<file path="config.mk">
export PLATFORM = ihp-sg13g2
export DESIGN_NAME = braille_cell_presenter_flat
export DESIGN_NICKNAME = d
export VERILOG_FILES = /design/src/rtl/braille_cell_presenter_pkg.sv /design/src/rtl/braille_cell_presenter_if.sv /design/src/rtl/braille_cell_presenter_tick_counter.sv /design/src/rtl/braille_cell_presenter.sv /design/src/flat_wrapper.sv
export SDC_FILE = /design/constraint.sdc
export NUM_CORES = 1
export LEC_CHECK = 0
export BUFFER_PORTS_ARGS = -buffer_cell sg13g2_buf_2
export CORE_AREA = 20 20 83 86
export DETAILED_ROUTE_END_ITERATION = 7
export DIE_AREA = 0 0 103 106
export PLACE_DENSITY = 0.56
export SYNTH_ARGS = -nofsm -noshare
export SYNTH_HDL_FRONTEND = slang
export SYNTH_SLANG_ARGS = --single-unit
</file>
<file path="constraint.sdc">
create_clock -name clk -period 1.3 [get_ports clk]
set_input_delay 0 -clock clk [delete_from_list [all_inputs] [get_ports clk]]
set_output_delay 0 -clock clk [all_outputs]
set_load 0.03 [all_outputs]
</file>
<file path="src/rtl/braille_cell_presenter_pkg.sv">
// Shared definitions for the braille cell presenter.
// Contents:
//   DOT_W      - number of dots in one braille cell (6).
//   DOTS_BLANK - all-actuators-off pattern.
//   state_e    - presenter FSM encoding. 2'd3 is not a legal state; the FSM
//                treats it as a fault and returns to IDLE.
package braille_presenter_pkg;

    localparam int DOT_W = 6;

    localparam logic [DOT_W-1:0] DOTS_BLANK = 6'b000000;

    typedef enum logic [1:0] {
        S_IDLE = 2'd0,
        S_HOLD = 2'd1,
        S_GAP  = 2'd2
    } state_e;

endpackage

</file>
<file path="src/rtl/braille_cell_presenter_if.sv">
// Character handshake between the character sequencer and the presenter.
// Signals:
//   char_valid   - sequencer has a cell pattern to show.
//   char_pattern - dot pattern, bit0 = dot1 ... bit5 = dot6.
//   char_ready   - presenter can accept a pattern this cycle.
// Modports:
//   master - sequencer side (drives valid/pattern).
//   slave  - presenter side (drives ready).
interface braille_cell_presenter_if;
    import braille_presenter_pkg::*;

    logic             char_valid;
    logic [DOT_W-1:0] char_pattern;
    logic             char_ready;

    modport master (
        output char_valid,
        output char_pattern,
        input  char_ready
    );

    modport slave (
        input  char_valid,
        input  char_pattern,
        output char_ready
    );
endinterface

</file>
<file path="src/rtl/braille_cell_presenter_tick_counter.sv">
// braille_tick_counter: counts 100 ms ticks up to a terminal value.
// Ports:
//   clk, rst  - clock, asynchronous active-high reset.
//   clear     - forces the count to zero and suppresses hit.
//   tick      - one-clk tick pulse to be counted.
//   terminal  - number of ticks after which hit fires (must be >= 1).
//   hit       - combinational pulse in the cycle of the terminal tick.
// The count restarts from zero after a hit, so it never wraps.
module braille_tick_counter #(
    parameter int CNT_W = 5
) (
    input  logic             clk,
    input  logic             rst,
    input  logic             clear,
    input  logic             tick,
    input  logic [CNT_W-1:0] terminal,
    output logic             hit
);

    logic [CNT_W-1:0] count_q;
    logic [CNT_W-1:0] count_d;
    logic [CNT_W:0]   count_inc;

    // One extra bit so the comparison cannot alias when terminal is at its maximum.
    assign count_inc = {1'b0, count_q} + {{CNT_W{1'b0}}, 1'b1};
    assign hit       = tick & ~clear & (count_inc == {1'b0, terminal});

    always_comb begin
        count_d = count_q;
        if (clear || hit) begin
            count_d = '0;
        end else if (tick) begin
            count_d = count_inc[CNT_W-1:0];
        end
    end

    always_ff @(posedge clk or posedge rst) begin
        if (rst) begin
            count_q <= '0;
        end else begin
            count_q <= count_d;
        end
    end

endmodule

</file>
<file path="src/rtl/braille_cell_presenter.sv">
// braille_cell_presenter: shows one 6-dot braille cell on the actuators for
// HOLD_TICKS 100 ms ticks, blanks for GAP_TICKS ticks, then pulses done.
// Ports:
//   clk, rst    - clock, asynchronous active-high reset.
//   tick_100ms  - one-clk pulse from the 100 ms timebase.
//   abort       - synchronous cancel; beats both tick and accept.
//   bus         - character handshake (slave side).
//   dots        - registered actuator drive.
//   dots_on     - high while the pattern is displayed.
//   busy        - high in HOLD or GAP.
//   done        - one-clk pulse when a cell completes without abort.
module braille_cell_presenter
    import braille_presenter_pkg::*;
#(
    parameter int HOLD_TICKS = 10,
    parameter int GAP_TICKS  = 3,
    parameter int CNT_W      = 5
) (
    input  logic                     clk,
    input  logic                     rst,
    input  logic                     tick_100ms,
    input  logic                     abort,
    braille_cell_presenter_if.slave  bus,
    output logic [DOT_W-1:0]         dots,
    output logic                     dots_on,
    output logic                     busy,
    output logic                     done
);

    localparam bit HAS_GAP = (GAP_TICKS > 0);

    state_e           state_q, state_d;
    logic [DOT_W-1:0] dots_q, dots_d;
    logic             dots_on_q, dots_on_d;
    logic             busy_q, busy_d;
    logic             done_q, done_d;

    logic             char_ready;
    logic             accept;
    logic             cnt_clear;
    logic             cnt_hit;
    logic [CNT_W-1:0] cnt_terminal;

    // Ready is held low during the done cycle so consecutive cells are
    // always separated by at least one idle clock.
    assign char_ready     = (state_q == S_IDLE) && !done_q;
    assign bus.char_ready = char_ready;
    assign accept         = bus.char_valid && char_ready && !abort;

    // Counter is held clear outside HOLD/GAP, so a tick coincident with the
    // accept edge is never counted; HOLD->GAP restarts via the counter's own
    // clear-on-hit.
    assign cnt_clear    = abort || ((state_q != S_HOLD) && (state_q != S_GAP));
    assign cnt_terminal = (state_q == S_GAP) ? CNT_W'(GAP_TICKS) : CNT_W'(HOLD_TICKS);

    braille_tick_counter #(
        .CNT_W (CNT_W)
    ) u_tick_counter (
        .clk      (clk),
        .rst      (rst),
        .clear    (cnt_clear),
        .tick     (tick_100ms),
        .terminal (cnt_terminal),
        .hit      (cnt_hit)
    );

    always_comb begin
        state_d   = state_q;
        dots_d    = dots_q;
        dots_on_d = dots_on_q;
        busy_d    = busy_q;
        done_d    = 1'b0;

        if (abort) begin
            state_d   = S_IDLE;
            dots_d    = DOTS_BLANK;
            dots_on_d = 1'b0;
            busy_d    = 1'b0;
        end else begin
            case (state_q)
                S_IDLE: begin
                    if (accept) begin
                        state_d   = S_HOLD;
                        dots_d    = bus.char_pattern;
                        dots_on_d = 1'b1;
                        busy_d    = 1'b1;
                    end
                end
                S_HOLD: begin
                    if (cnt_hit) begin
                        dots_d    = DOTS_BLANK;
                        dots_on_d = 1'b0;
                        if (HAS_GAP) begin
                            state_d = S_GAP;
                        end else begin
                            state_d = S_IDLE;
                            busy_d  = 1'b0;
                            done_d  = 1'b1;
                        end
                    end
                end
                S_GAP: begin
                    dots_d = DOTS_BLANK;
                    if (cnt_hit) begin
                        state_d = S_IDLE;
                        busy_d  = 1'b0;
                        done_d  = 1'b1;
                    end
                end
                default: begin
                    state_d   = S_IDLE;
                    dots_d    = DOTS_BLANK;
                    dots_on_d = 1'b0;
                    busy_d    = 1'b0;
                end
            endcase
        end
    end

    always_ff @(posedge clk or posedge rst) begin
        if (rst) begin
            state_q   <= S_IDLE;
            dots_q    <= DOTS_BLANK;
            dots_on_q <= 1'b0;
            busy_q    <= 1'b0;
            done_q    <= 1'b0;
        end else begin
            state_q   <= state_d;
            dots_q    <= dots_d;
            dots_on_q <= dots_on_d;
            busy_q    <= busy_d;
            done_q    <= done_d;
        end
    end

    assign dots    = dots_q;
    assign dots_on = dots_on_q;
    assign busy    = busy_q;
    assign done    = done_q;

endmodule

</file>
<file path="src/flat_wrapper.sv">
// flat-port wrapper written by rule: the top's interface ports become plain ports
module braille_cell_presenter_flat import braille_presenter_pkg::*;
#(
    parameter int HOLD_TICKS = 10,
    parameter int GAP_TICKS  = 3,
    parameter int CNT_W      = 5
)
  (clk, rst, tick_100ms, abort, dots, dots_on, busy, done, bus_char_valid, bus_char_pattern, bus_char_ready);
  braille_cell_presenter_if bus_i ();
  input  logic clk;
  input  logic rst;
  input  logic tick_100ms;
  input  logic abort;
  output logic [DOT_W-1:0] dots;
  output logic dots_on;
  output logic busy;
  output logic done;
  input wire logic [$bits(bus_i.char_valid)-1:0] bus_char_valid;
  input wire logic [$bits(bus_i.char_pattern)-1:0] bus_char_pattern;
  output wire logic [$bits(bus_i.char_ready)-1:0] bus_char_ready;
  assign bus_i.char_valid = bus_char_valid;
  assign bus_i.char_pattern = bus_char_pattern;
  assign bus_char_ready = bus_i.char_ready;
  braille_cell_presenter #(.HOLD_TICKS(HOLD_TICKS), .GAP_TICKS(GAP_TICKS), .CNT_W(CNT_W)) u_core (.clk(clk), .rst(rst), .tick_100ms(tick_100ms), .abort(abort), .bus(bus_i), .dots(dots), .dots_on(dots_on), .busy(busy), .done(done));
endmodule
</file>
**Yosys cells after proc, flatten, opt, wreduce, memory -nomap -nowiden**

Cells that the tools add are included.

- Flip-flop bits (word level): 16
- Latch bits: 0
- Memory bits (writable): 0
- Memory bits (read-only): 0
- Input bits: 11
- Output and inout bits: 10
- Memories: 0

- Add/subtract/negate cells: 1
- $mul: 0
- Divide/modulo/power cells: 0
- $lt $le $gt $ge: 0
- Equal/unequal tests: 10
- Shift-type cells: 0
- Mux-type cells: 21
- Bitwise gates (word level): 3
- Reductions and logical operators: 14

Operators with widths:

| kind | count |
|---|---|
| 6-bit 2-to-1 mux | 3 |
| 6-bit case mux with 2 select lines | 1 |
| 5-bit 2-to-1 mux | 2 |
| 3-bit AND reduction | 3 |
| 2-bit 2-to-1 mux | 4 |
| 1-bit 2-to-1 mux | 7 |
| 5-bit by 1-bit adder with 6-bit output, second input constant | 1 |
| 6-bit by 5-bit == test with 1-bit output | 1 |
| 2-bit inequality test, second input constant | 3 |
| 3-bit inequality test, second input constant | 2 |
| 1-bit case mux with 3 select lines | 2 |
| 2-bit case mux with 3 select lines | 1 |
| 1-bit logical AND | 4 |
| 4-bit 2-to-1 mux | 1 |
| 3-bit by 2-bit inequality test with 1-bit output, second input constant | 1 |
| 1-bit AND | 2 |
| 2-bit by 1-bit == test with 1-bit output, second input constant | 1 |
| 2-bit == test, second input constant | 1 |
| 1-bit zero test | 2 |
| 2-bit zero test | 1 |
| 1-bit logical OR | 2 |
| 2-bit by 1-bit inequality test with 1-bit output, second input constant | 1 |
| 2-bit AND reduction | 1 |
| 2-bit nonzero test | 1 |
| 1-bit NOT | 1 |

**Longest topological paths before layout**

Gate-level depths: netlist of the first run.

- Depth in word-level cells: 9
- Gate-level depth with buffers: 5

**Cells and area by module**

Synthesis of the first run repeated with hierarchy kept, for this count alone.

- Cell total of the unflattened synthesis: 98
- Area, all modules: 1,720.0 sq um

Modules (own cells, without submodules):

| module | instances | cells each | area an instance (sq um) | sequential area each (sq um) |
|---|---|---|---|---|
| braille_cell_presenter | 1 | 52 | 1,006.9 | 538.9 |
| braille_tick_counter | 1 | 46 | 713.1 | 244.9 |

**Worst setup path before layout of the first run**

Ideal clock, no wire load.

- Path type: register to register
- From: reg u_core.u_tick_counter.count_q[0]
- To: reg u_core.dots_q[0] (netlist: u_core.dots[0])
- Library setup time: 128 ps
- Arrival: 867 ps
- Required time: 1,172 ps
- Setup slack: 305 ps
- Stages on the path, launching flop included: 5
- Buffers on the path: 0
- Period minus slack after synthesis: 995 ps
- Cells stage by stage: dfrbpq_1 > and2_2 > nand4_1 > o21ai_1 > o21ai_1

- Longest elaborated chain between the ends: 5

RTL lines:

| what | line | source |
|---|---|---|
| start: declaration | braille_cell_presenter_tick_counter.sv:20 | `logic [CNT_W-1:0] count_q;` |
| start signal: assignment | braille_cell_presenter_tick_counter.sv:41 | `count_q <= count_d;` |
| 5-bit by 1-bit adder with 6-bit output | braille_cell_presenter_tick_counter.sv:25 | `assign count_inc = {1'b0, count_q} + {{CNT_W{1'b0}}, 1'b1};` |
| 6-bit by 5-bit == test with 1-bit output | braille_cell_presenter_tick_counter.sv:26 | `assign hit = tick & ~clear & (count_inc == {1'b0, terminal});` |
| 1-bit AND | braille_cell_presenter_tick_counter.sv:26 |  |
| 3-bit inequality test (no line) | -- |  |
| 2-bit AND reduction (no line) | -- |  |
| end signal: assignment | braille_cell_presenter.sv:129 | `dots_q <= dots_d;` |
| end: declaration | braille_cell_presenter.sv:33 | `logic [DOT_W-1:0] dots_q, dots_d;` |

No other way between the ends.
A chain may end at the register's enable or synchronous reset.

**Worst setup path in the final report of the first run**

- From: reg u_core.u_tick_counter.count_q[0]
- To: reg u_core.dots_q[4] (netlist: u_core.dots[4])

The elaborated chain is that of the path after synthesis.

==> metrics, run 1 <==
outcome=finished clean; Nets=about 130; GRT overflow=0; num rows=16; Ys Warns=1; Slowest-stage cell, CP=o21ai_1; final hold viol count=0; first-pass GRT wire length=around 3900 um; die height=106 um; Metal2 wire length=between 1000 and 1500 um; fin util=between 40% and 50%; Clock Power Share=between 10% and 20%; Fmax=between 900 and 1000 MHz; ANT cells=0; drt pass-1 iters=4; Mapped Cells=80; Clock transition at path regs=approximately 0.050 ns; Max transition margin=86.8%; power per cell area=577 nW/um^2; Max-Cap Viols=0; final non-filler cell total=between 100 and 150; Post-Route WL=approximately 2400 um; latest clock arrival within the worst-skew pair=0.18 ns; crit-path leading delay family=compound AO/OA/AOI/OAI gates; # Taps=0; I/O pin count=21; DIE WIDTH=103 um; Crit. End Element=register; Clock Skew=roughly 0.0042 ns; Metal3 WL=around 1200 um; top cells by area, synth=dfrbpq_1 (58%), o21ai_1 (5.4%), nor2_1 (4.9%); XOR/XNOR share of the synthesized area=roughly 5.4%; sequential element share of the synthesized area=between 50 and 60%; area delta synth->final=27.7%; mux cell area share after synthesis=0%; max-fanout violation count=0; CP startpoint kind=register; Leak=0.136 uW; worst path buffer plus inverter count=0; share of the synthesized area in the top cell type=between 50 and 60%; area of the mapped netlist=~1300 sq um; CP most frequent cell=o21ai_1; Syn Area/Cell=16.8 sq um; area of the core=between 3000 and 4000 sq um; Metal4 wire length=roughly 17 um; Slew Viols, Final=0; kind of critical path=register to register; Initial Util=35.6%; syn nets=just over 90; simple-gate share of the synthesized area=between 20% and 30%; Vias=629; vias in the first global route=approximately 650; clock tree buffer depth=2; maximum vdd drop=between 1.5 and 2 mV; Routed WL per cell=between 20 and 25 um; Tmin final=about 1.1 ns; P_sw=between 150 and 200 uW; Synth cell types=20; Total Routing Usage GR=3.39%; Net Sw Frac=between 15 and 20%; CP cell instances=and2_2 -> nand4_1 -> o21ai_1 -> o21ai_1; Yosys top cell by area=dfrbpq_1; FF-to-FF setup slack=roughly 0.25 ns; initial antenna violation count=0; CTS root buffer=buf_2; I/O Buffers=20; Comb power frac=between 10% and 20%; placed cells=~100; largest net degree at the start of global routing=9; Worst Max-Slew Pin Slew=roughly 0.33 ns; period utilization=81.1%; Worst Path Max Fanout=6; Worst Path Required=between 1 and 1.5 ns; total die area=around 11,000 sq um; vias per inst=roughly 5.5; post-DP HPWL=~1800 um; routability cong.=between 0.4 and 0.5; slowest stage delay, CP=between 0.3 and 0.4 ns; worst min path class=primary input to register; sequential fraction of design power=between 70% and 80%; DR iter-0 viols=32; WP data arrival=between 1 and 1.5 ns; Setup violations, final=0; post-synthesis compound-gate area fraction=about a tenth; Inserted Clock Buffers=5; CTS tree=built; share of layout cells above drive strength 1=a little under a quarter; main combinational cell family by area after synthesis=simple AND/OR/NAND/NOR gates; Post-DRT Antenna Nets=0; Num Clock Sinks=16; Synth Register Bits=16; internal power=approximately 810 uW; post-CTS sizing=0; H-tree depth=2; DR DRC count=0; Setup TNS Final=0 ns; unrepaired setup endpoints after global routing=no
-- layout make-up --
type	count	area [sq um]
Sequential cell	16	784
Clock buffer	5	45.4
Fill cell	234	2060
Inverter	10	54.4
Timing Repair Buffer	31	334
Multi-Input combinational cell	53	497
-- per-stage QoR --
step	setup slack [ns]	hold WS [ns]	area (sq um)	total power, uW
after floorplan	0.305	0.0527	1340	763
after global placement	0.257	0.160	1540	802
after detailed placement	0.225	0.165	1540	803
after CTS	0.221	0.0153	1710	995
after global routing	0.118	0.00792	1710	1020
final	0.246	0.0200	1710	989
-- power by group through the flow --
| stage | registers [uW] | logic (uW) | clock network, uW |
|---|---|---|---|
| detailed placement | 708 | 94.1 | 0 |
| floorplan | 724 | 39.7 | 0 |
| global route | 699 | 117 | 206 |
| CTS | 699 | 109 | 187 |
| finish | 698 | 107 | 184 |
| global placement | 708 | 94.1 | 0 |
-- state kept, by name (all words and copies together) (netlist names) --
| register | cells |
|---|---|
| u_core.state_q | 2 |
| u_core.done | 1 |
| u_core.dots | 6 |
| u_core.busy | 1 |
| u_core.dots_on | 1 |
| u_core.u_tick_counter.count_q | 5 |
-- cells in the mapped netlist --
cell       n
xor2_1     3
nand4_1    3
and2_2     1
and3_1     1
nand2_1    7
nor3_1     3
nor2b_1    3
buf_1      1
a22oi_1    1
or2_1      1
o21ai_1    8
xnor2_1    2
nor2_2     1
nand3_1    3
inv_1     10
a21oi_1    4
nand2b_1   2
a21o_1     1
dfrbpq_1  16
nor2_1     9
-- cell usage in the layout, fill, tap and decap left out, drive strengths merged --
master	count
a21o	1
a21oi	4
a22oi	1
and2	1
and3	1
buf	28
dfrbpq	16
dlygate4sd3	8
inv	10
nand2	7
nand2b	2
nand3	3
nand4	3
nor2	10
nor2b	3
nor3	3
o21ai	8
or2	1
xnor2	2
xor2	3
-- worst min-delay path: stages --
cell and delay (ns):
buf_2 0.07, xnor2_1 0.07, nor2_1 0.03
-- routing by layer --
metal,part of all wire (%),GRT usage (%),vias up
Metal2,51,8.18,281
Metal4,0.70,0,0
Metal5,0,0,-
Metal1,-,-,343
Metal3,48,5.73,5
-- what timing repair did --
| action | in CTS | in global routing |
|---|---|---|
| hold endpoints to repair | 9 | 0 |
| setup buffers | 0 | 0 |
| hold buffers | 8 | 0 |
-- path summary, 6_finish.rpt --
path,start,cells past startpoint,to
max,u_core.u_tick_counter.count_q[0],4,u_core.dots[4]
min,tick_100ms,3,u_core.u_tick_counter.count_q[0]
max reg2reg,u_core.u_tick_counter.count_q[0],4,u_core.dots[4]
min reg2reg,u_core.dots[5],2,u_core.dots[5]
max in group asynchronous,rst,3,u_core.busy
min in group asynchronous,rst,2,u_core.dots[0]
-- cell families after synthesis --
family | Yosys count
AOI/OAI and AO/OA | 14
xor gates and xnor gates | 5
buffers and inverters | 11
DFF | 16
and+or+nand+nor | 34
No activity file was read; power rests on OpenSTA's default activity.
==> inputs of run 2 (changes only) <==
- PLACE_DENSITY: 0.56 -> 0.58
- clock period: 1.3 -> 0.9 ns (I/O delays scaled with it)
==> run 2 against run 1 <==
Compared with the run above:
- sequential power grew 45%
- maximum frequency up 19%
- final cell count is 9.6% higher
- routed wire length increased by 11%
- largest power group unchanged
- combinational power is 64% higher
- utilization is 3.4 points higher
- design area up 7.5%
- die area unchanged
- critical path depth increased by 2
- clock power rose by 43%
- clock-buffer cell count is the same
- global-route usage up 0.53 points
==> metrics, run 2 (synthesized netlist as in run 1, its figures left out) <==
worst min path class=primary input to register; drt pass-1 iters=4 (unchanged); Post-DRT Antenna Nets=0 (unchanged); Setup TNS Final=0 ns (unchanged); Worst Path Max Fanout=6 (unchanged); vias in the first global route=729 (+11%); max-fanout violation count=0 (unchanged); P_sw=257 uW (+47%); Clock Power Share=18.1% (-0.5 points); hold_sp=tick_100ms; Clock transition at path regs=0.05 ns (about the same); ANT cells=0 (unchanged); largest net degree at the start of global routing=9 (unchanged); routability cong.=0.509 (+2.3%); post-DP HPWL=1960 um (+6.1%); fin util=48.8% (+3.4 points); Multi-input gate area=523 sq um (+5.1%); worst path buffer plus inverter count=2 (+2); outcome=finished clean; commonest non-fill, non-tap cell in the layout=buf_2; share of layout cells above drive strength 1=33.3% (+9.9 points); die height=106 um (unchanged); Nets=139 (+8.6%); Worst Path Required=0.97 ns (-0.38 ns); Max-Cap Viols=0 (unchanged); first-pass GRT wire length=4400 um (+13%); CP cell instances=and2_2 -> nand4_1 -> buf_2 -> o21ai_1 -> buf_2 -> o21ai_1; Num Clock Sinks=16 (unchanged); I/O pin count=21 (unchanged); WP data arrival=0.95 ns (-0.16 ns); Comb power frac=12.1% (+1.3 points); clock tree buffer depth=2 (unchanged); Vias=670 (+6.5%); final hold viol count=0 (unchanged); max reg flops=6 (unchanged); internal power=1190 uW (+46%); sequential fraction of design power=69.7% (-0.9 points); vias per inst=5.32 (-2.8%); most frequent cells in the layout=buf_2 (28), dfrbpq_1 (14), inv_1 (10); kind of critical path=register to register; initial antenna violation count=0 (unchanged); Reg-to-Reg Start=u_core.u_tick_counter.count_q[0]; Initial Util=35.6% (unchanged); Worst Max-Slew Pin Slew=0.139 ns (-0.192 ns); latest clock arrival within the worst-skew pair=0.19 ns (about the same); num rows=16 (unchanged); GRT overflow=0 (unchanged); RR Endpoint=u_core.dots[0]; FF-to-FF setup slack=0.02 ns (-0.23 ns); crit-path leading delay family=buffers and inverters; Fmax=1130 MHz (+19%); Post-Route WL=2690 um (+11%); CP startpoint kind=register; period utilization=98.0% (+17 points); slowest stage delay, CP=0.18 ns (-0.14 ns); Routed WL per cell=21.4 um (+1.2%); Max transition margin=94.5% (+7.7 points); CTS tree=built; DR iter-0 viols=6 (-81%); DIE WIDTH=103 um (unchanged); Worst R2R Path Depth=6 (+2); power per cell area=786 nW/um^2 (+36%); Clock Skew=0.00676 ns (+0.00255 ns); FILL cells=230 (-1.7%); area delta synth->final=37.3%; Tmin final=0.882 ns (-0.172 ns); total die area=10,900 sq um (unchanged); Crit. End Element=register; Setup violations, final=0 (unchanged); Inserted Clock Buffers=5 (unchanged); Total Routing Usage GR=3.92% (+0.53 points); # Taps=0 (unchanged); I/O Buffers=20 (unchanged); CTS root buffer=buf_2; Net Sw Frac=17.8% (+0.13 points); DR DRC count=0 (unchanged); unrepaired setup endpoints after global routing=yes; Critical Path Sink=u_core.dots[0]; critical path startpoint=u_core.u_tick_counter.count_q[0]; Leak=0.130 uW (-5.0%); placed cells=109 (+6.9%); Crit path depth=6 (+2); Slew Viols, Final=0 (unchanged); Sequential Area=787 sq um (+0.46%); final non-filler cell total=126 (+9.6%); H-tree depth=2 (unchanged); maximum vdd drop=2.63 mV (+34%); area of the core=3770 sq um (unchanged); Slowest-stage cell, CP=dfrbpq_1
[run 2: per-stage QoR]
step | worst slack [ns] | total power [uW] | hold slack (ns) | area (sq um)
after CTS | -0.00522 | 1460 | 0.00140 | 1790
final | 0.0178 | 1450 | 0.0302 | 1840
after global routing | -0.0430 | 1510 | 0.0155 | 1840
after floorplan | -0.0815 | 1100 | 0.0527 | 1340
after global placement | 0.0164 | 1170 | 0.163 | 1600
after detailed placement | -0.0454 | 1170 | 0.166 | 1600
[run 2: power by group through the flow]
stage          clock network (uW)  registers [uW]  logic [uW]
2_1_floorplan                   0            1050        57.3
3_3_place_gp                    0            1020         144
3_5_place_dp                    0            1020         145
4_1_cts                       277            1010         169
5_1_grt                       309            1010         191
6_report                      263            1010         176
[run 2: routing by layer]
| layer | up-vias | track usage (%) | share of wire (%) | wire length [um] |
|---|---|---|---|---|
| Metal1 | 369 | - | - | - |
| Metal2 | 299 | 9.52 | 54 | 1450 |
| Metal3 | 2 | 6.58 | 46 | 1240 |
| Metal4 | 0 | 0 | 0.22 | 6 |
| Metal5 | - | 0 | 0 | 0 |
[run 2: worst min-delay path by stage]
stage                                                   to  depth (start not counted)
final                     u_core.u_tick_counter.count_q[0]                          3
after global routing      u_core.u_tick_counter.count_q[0]                          3
after CTS                 u_core.u_tick_counter.count_q[0]                          3
after detailed placement                 u_core.state_q[1]                          2
after global placement                      u_core.dots[2]                          3
after floorplan                          u_core.state_q[1]                          1
[run 2: timing repair]
item,CTS,global route
setup buffers,2,2
gates cloned,0,0
hold buffers,8,0
hold endpoints to repair,9,0
setup endpoints to repair,12,13
pin swaps,2,9
resized for setup,1,11
[run 2: worst min-delay path, cell delays in order]
cell     delay [ns]
buf_2          0.07
xnor2_1        0.08
nor2_2         0.03
[run 2: cell type report]
type                       count  share of cell area, %
timing repair buffer          42                   23.5
clock buffer                   5                   2.46
inverter                      10                   2.95
multi-input combinational     53                   28.3
sequential                    16                   42.7
==> inputs of run 3 (changes only) <==
- REMOVE_ABC_BUFFERS: default -> 1
==> run 3 against run 2 <==
Compared with the run above:
- the flow now finishes with violations (negative setup slack)
- routed wire length barely moved
- largest power group unchanged
- non-clock buffer count did not move
- highest routed layer unchanged
- critical path depth did not move
==> metrics, run 3 (synthesized netlist as in run 1, its figures left out) <==
worst min path class=primary input to register; Setup violations, final=5 (+5); max reg flops=6 (unchanged); kind of critical path=register to register; WP data arrival=0.99 ns (+0.04 ns); max-fanout violation count=0 (unchanged); area of the core=3770 sq um (unchanged); Nets=139 (unchanged); commonest non-fill, non-tap cell in the layout=buf_2; Reg-to-Reg Start=u_core.u_tick_counter.count_q[0]; final non-filler cell total=126 (unchanged); CP cell instances=and2_2 -> nand4_1 -> buf_2 -> a22oi_1 -> buf_4 -> nor2_1; Worst Path Required=0.98 ns (about the same); CP startpoint kind=register; CTS tree=built; Slowest-stage cell, CP=dfrbpq_1; Initial Util=35.6% (unchanged); Clock transition at path regs=0.05 ns (about the same); Num Clock Sinks=16 (unchanged); final hold viol count=0 (unchanged); DIE WIDTH=103 um (unchanged); grt Metal3 use=5.63% (-0.95 points); Tmin final=0.908 ns (+0.0258 ns); gr busiest metal=Metal2; Worst R2R Path Depth=6 (unchanged); Fmax=1100 MHz (-2.8%); vias per inst=5.41 (+1.8%); first-pass GRT wire length=4190 um (-4.8%); CTS root buffer=buf_2; share of layout cells above drive strength 1=30.2% (-3.2 points); I/O Buffers=20 (unchanged); Post-DRT Antenna Nets=0 (unchanged); drt pass-1 iters=4 (unchanged); routability cong.=0.505 (-0.86%); Max transition margin=93.4% (-1.0 points); GRT overflow=0 (unchanged); initial antenna violation count=0 (unchanged); I/O pin count=21 (unchanged); WHS=0.0333 ns (+0.00313 ns); Worst Hold End=u_core.u_tick_counter.count_q[0]; ANT cells=0 (unchanged); outcome=complete, but fails checks; Setup TNS Final=-0.0323 ns (-0.0323 ns); # Taps=0 (unchanged); failing checks=negative setup slack; largest net degree at the start of global routing=9 (unchanged); clock tree buffer depth=2 (unchanged); Max-Cap Viols=0 (unchanged); Worst Path Max Fanout=5 (-1); Clock Skew=0.00559 ns (-0.00117 ns); DR iter-0 viols=39 (+33); Slew Viols, Final=0 (unchanged); Routed WL per cell=21.4 um (about the same); hold_sp=tick_100ms; Post-Route WL=2690 um (about the same); post-DP HPWL=1960 um (about the same); Leak=0.128 uW (-1.1%); FF-to-FF setup slack=-0.008 ns (-0.03 ns); final worst slack=-0.00802 ns (-0.0258 ns); Vias=682 (+1.8%); RR Endpoint=u_core.u_tick_counter.count_q[4]; DR DRC count=0 (unchanged); Metal2 global-route usage=9.84% (+0.32 points); most frequent cells in the layout=buf_2 (28), dfrbpq_1 (15), inv_1 (10); placed cells=109 (unchanged); H-tree depth=2 (unchanged); Inserted Clock Buffers=5 (unchanged); Crit. End Element=register; grt Metal4 use=0% (unchanged); latest clock arrival within the worst-skew pair=0.18 ns (about the same); period utilization=101% (+2.9 points); power per cell area=787 nW/um^2 (+0.19%); num rows=16 (unchanged); area delta synth->final=36.8%; Total Routing Usage GR=3.71% (-0.21 points); fin util=48.7% (-0.19 points); maximum vdd drop=6.35 mV (+140%); unrepaired setup endpoints after global routing=yes; critical path startpoint=u_core.u_tick_counter.count_q[0]; total die area=10,900 sq um (unchanged); Hold Path Stages=3 (unchanged); vias in the first global route=677 (-7.1%); Worst Max-Slew Pin Slew=0.165 ns (+0.0259 ns); slowest stage delay, CP=0.19 ns (about the same); die height=106 um (unchanged)
## run 3: layout make-up
type	count	area, sq um
Fill cell	240	1940
Clock buffer	5	45.4
Timing Repair Buffer	42	434
Sequential cell	16	786
Multi-Input combinational cell	53	517
Inverter	10	54.4
## run 3: power breakdown
part	switching, uW	internal [uW]
clock network	155	110
registers	10.5	998
logic	93.5	78.5
total	259	1190
## run 3: timing repair
action,CTS,global route
gates resized for setup,1,8
hold endpoints to repair,9,2
pin swaps,4,7
setup buffers,4,0
setup endpoints to repair,12,14
hold buffers,7,1
## run 3: layer usage
layer / share of wire, % / routed length, um / vias to the layer above
Metal5: 0 / 0 / -
Metal4: 1.2 / 32 / 0
Metal3: 44 / 1190 / 13
Metal2: 54 / 1470 / 304
Metal1: - / - / 365
## run 3: per-stage QoR
step / setup WS, ns / cell area, sq um / power, uW
after floorplan: -0.0955 / 1340 / 1100
after global placement: 0.0177 / 1600 / 1170
after detailed placement: -0.0406 / 1600 / 1170
after CTS: -0.00161 / 1790 / 1440
after global routing: -0.0736 / 1840 / 1500
final: -0.00802 / 1840 / 1450
## run 3: worst max path at each step
stage	end	slack, ns	depth (start not counted)
after floorplan	u_core.dots[0]	-0.1	4
after global placement	u_core.u_tick_counter.count_q[2]	0.02	4
after detailed placement	u_core.u_tick_counter.count_q[3]	-0.04	4
after CTS	u_core.state_q[1]	-0.002	6
after global routing	u_core.u_tick_counter.count_q[0]	-0.07	6
final	u_core.u_tick_counter.count_q[4]	-0.008	6
## run 3: critical path: cells and delay by family, from the launching register on
kind / cells / cell delay (ns)
buffers and inverters: 2 / 0.26
and+or+nand+nor: 3 / 0.26
DFF: 1 / 0.19
AOI/OAI and AO/OA: 1 / 0.09
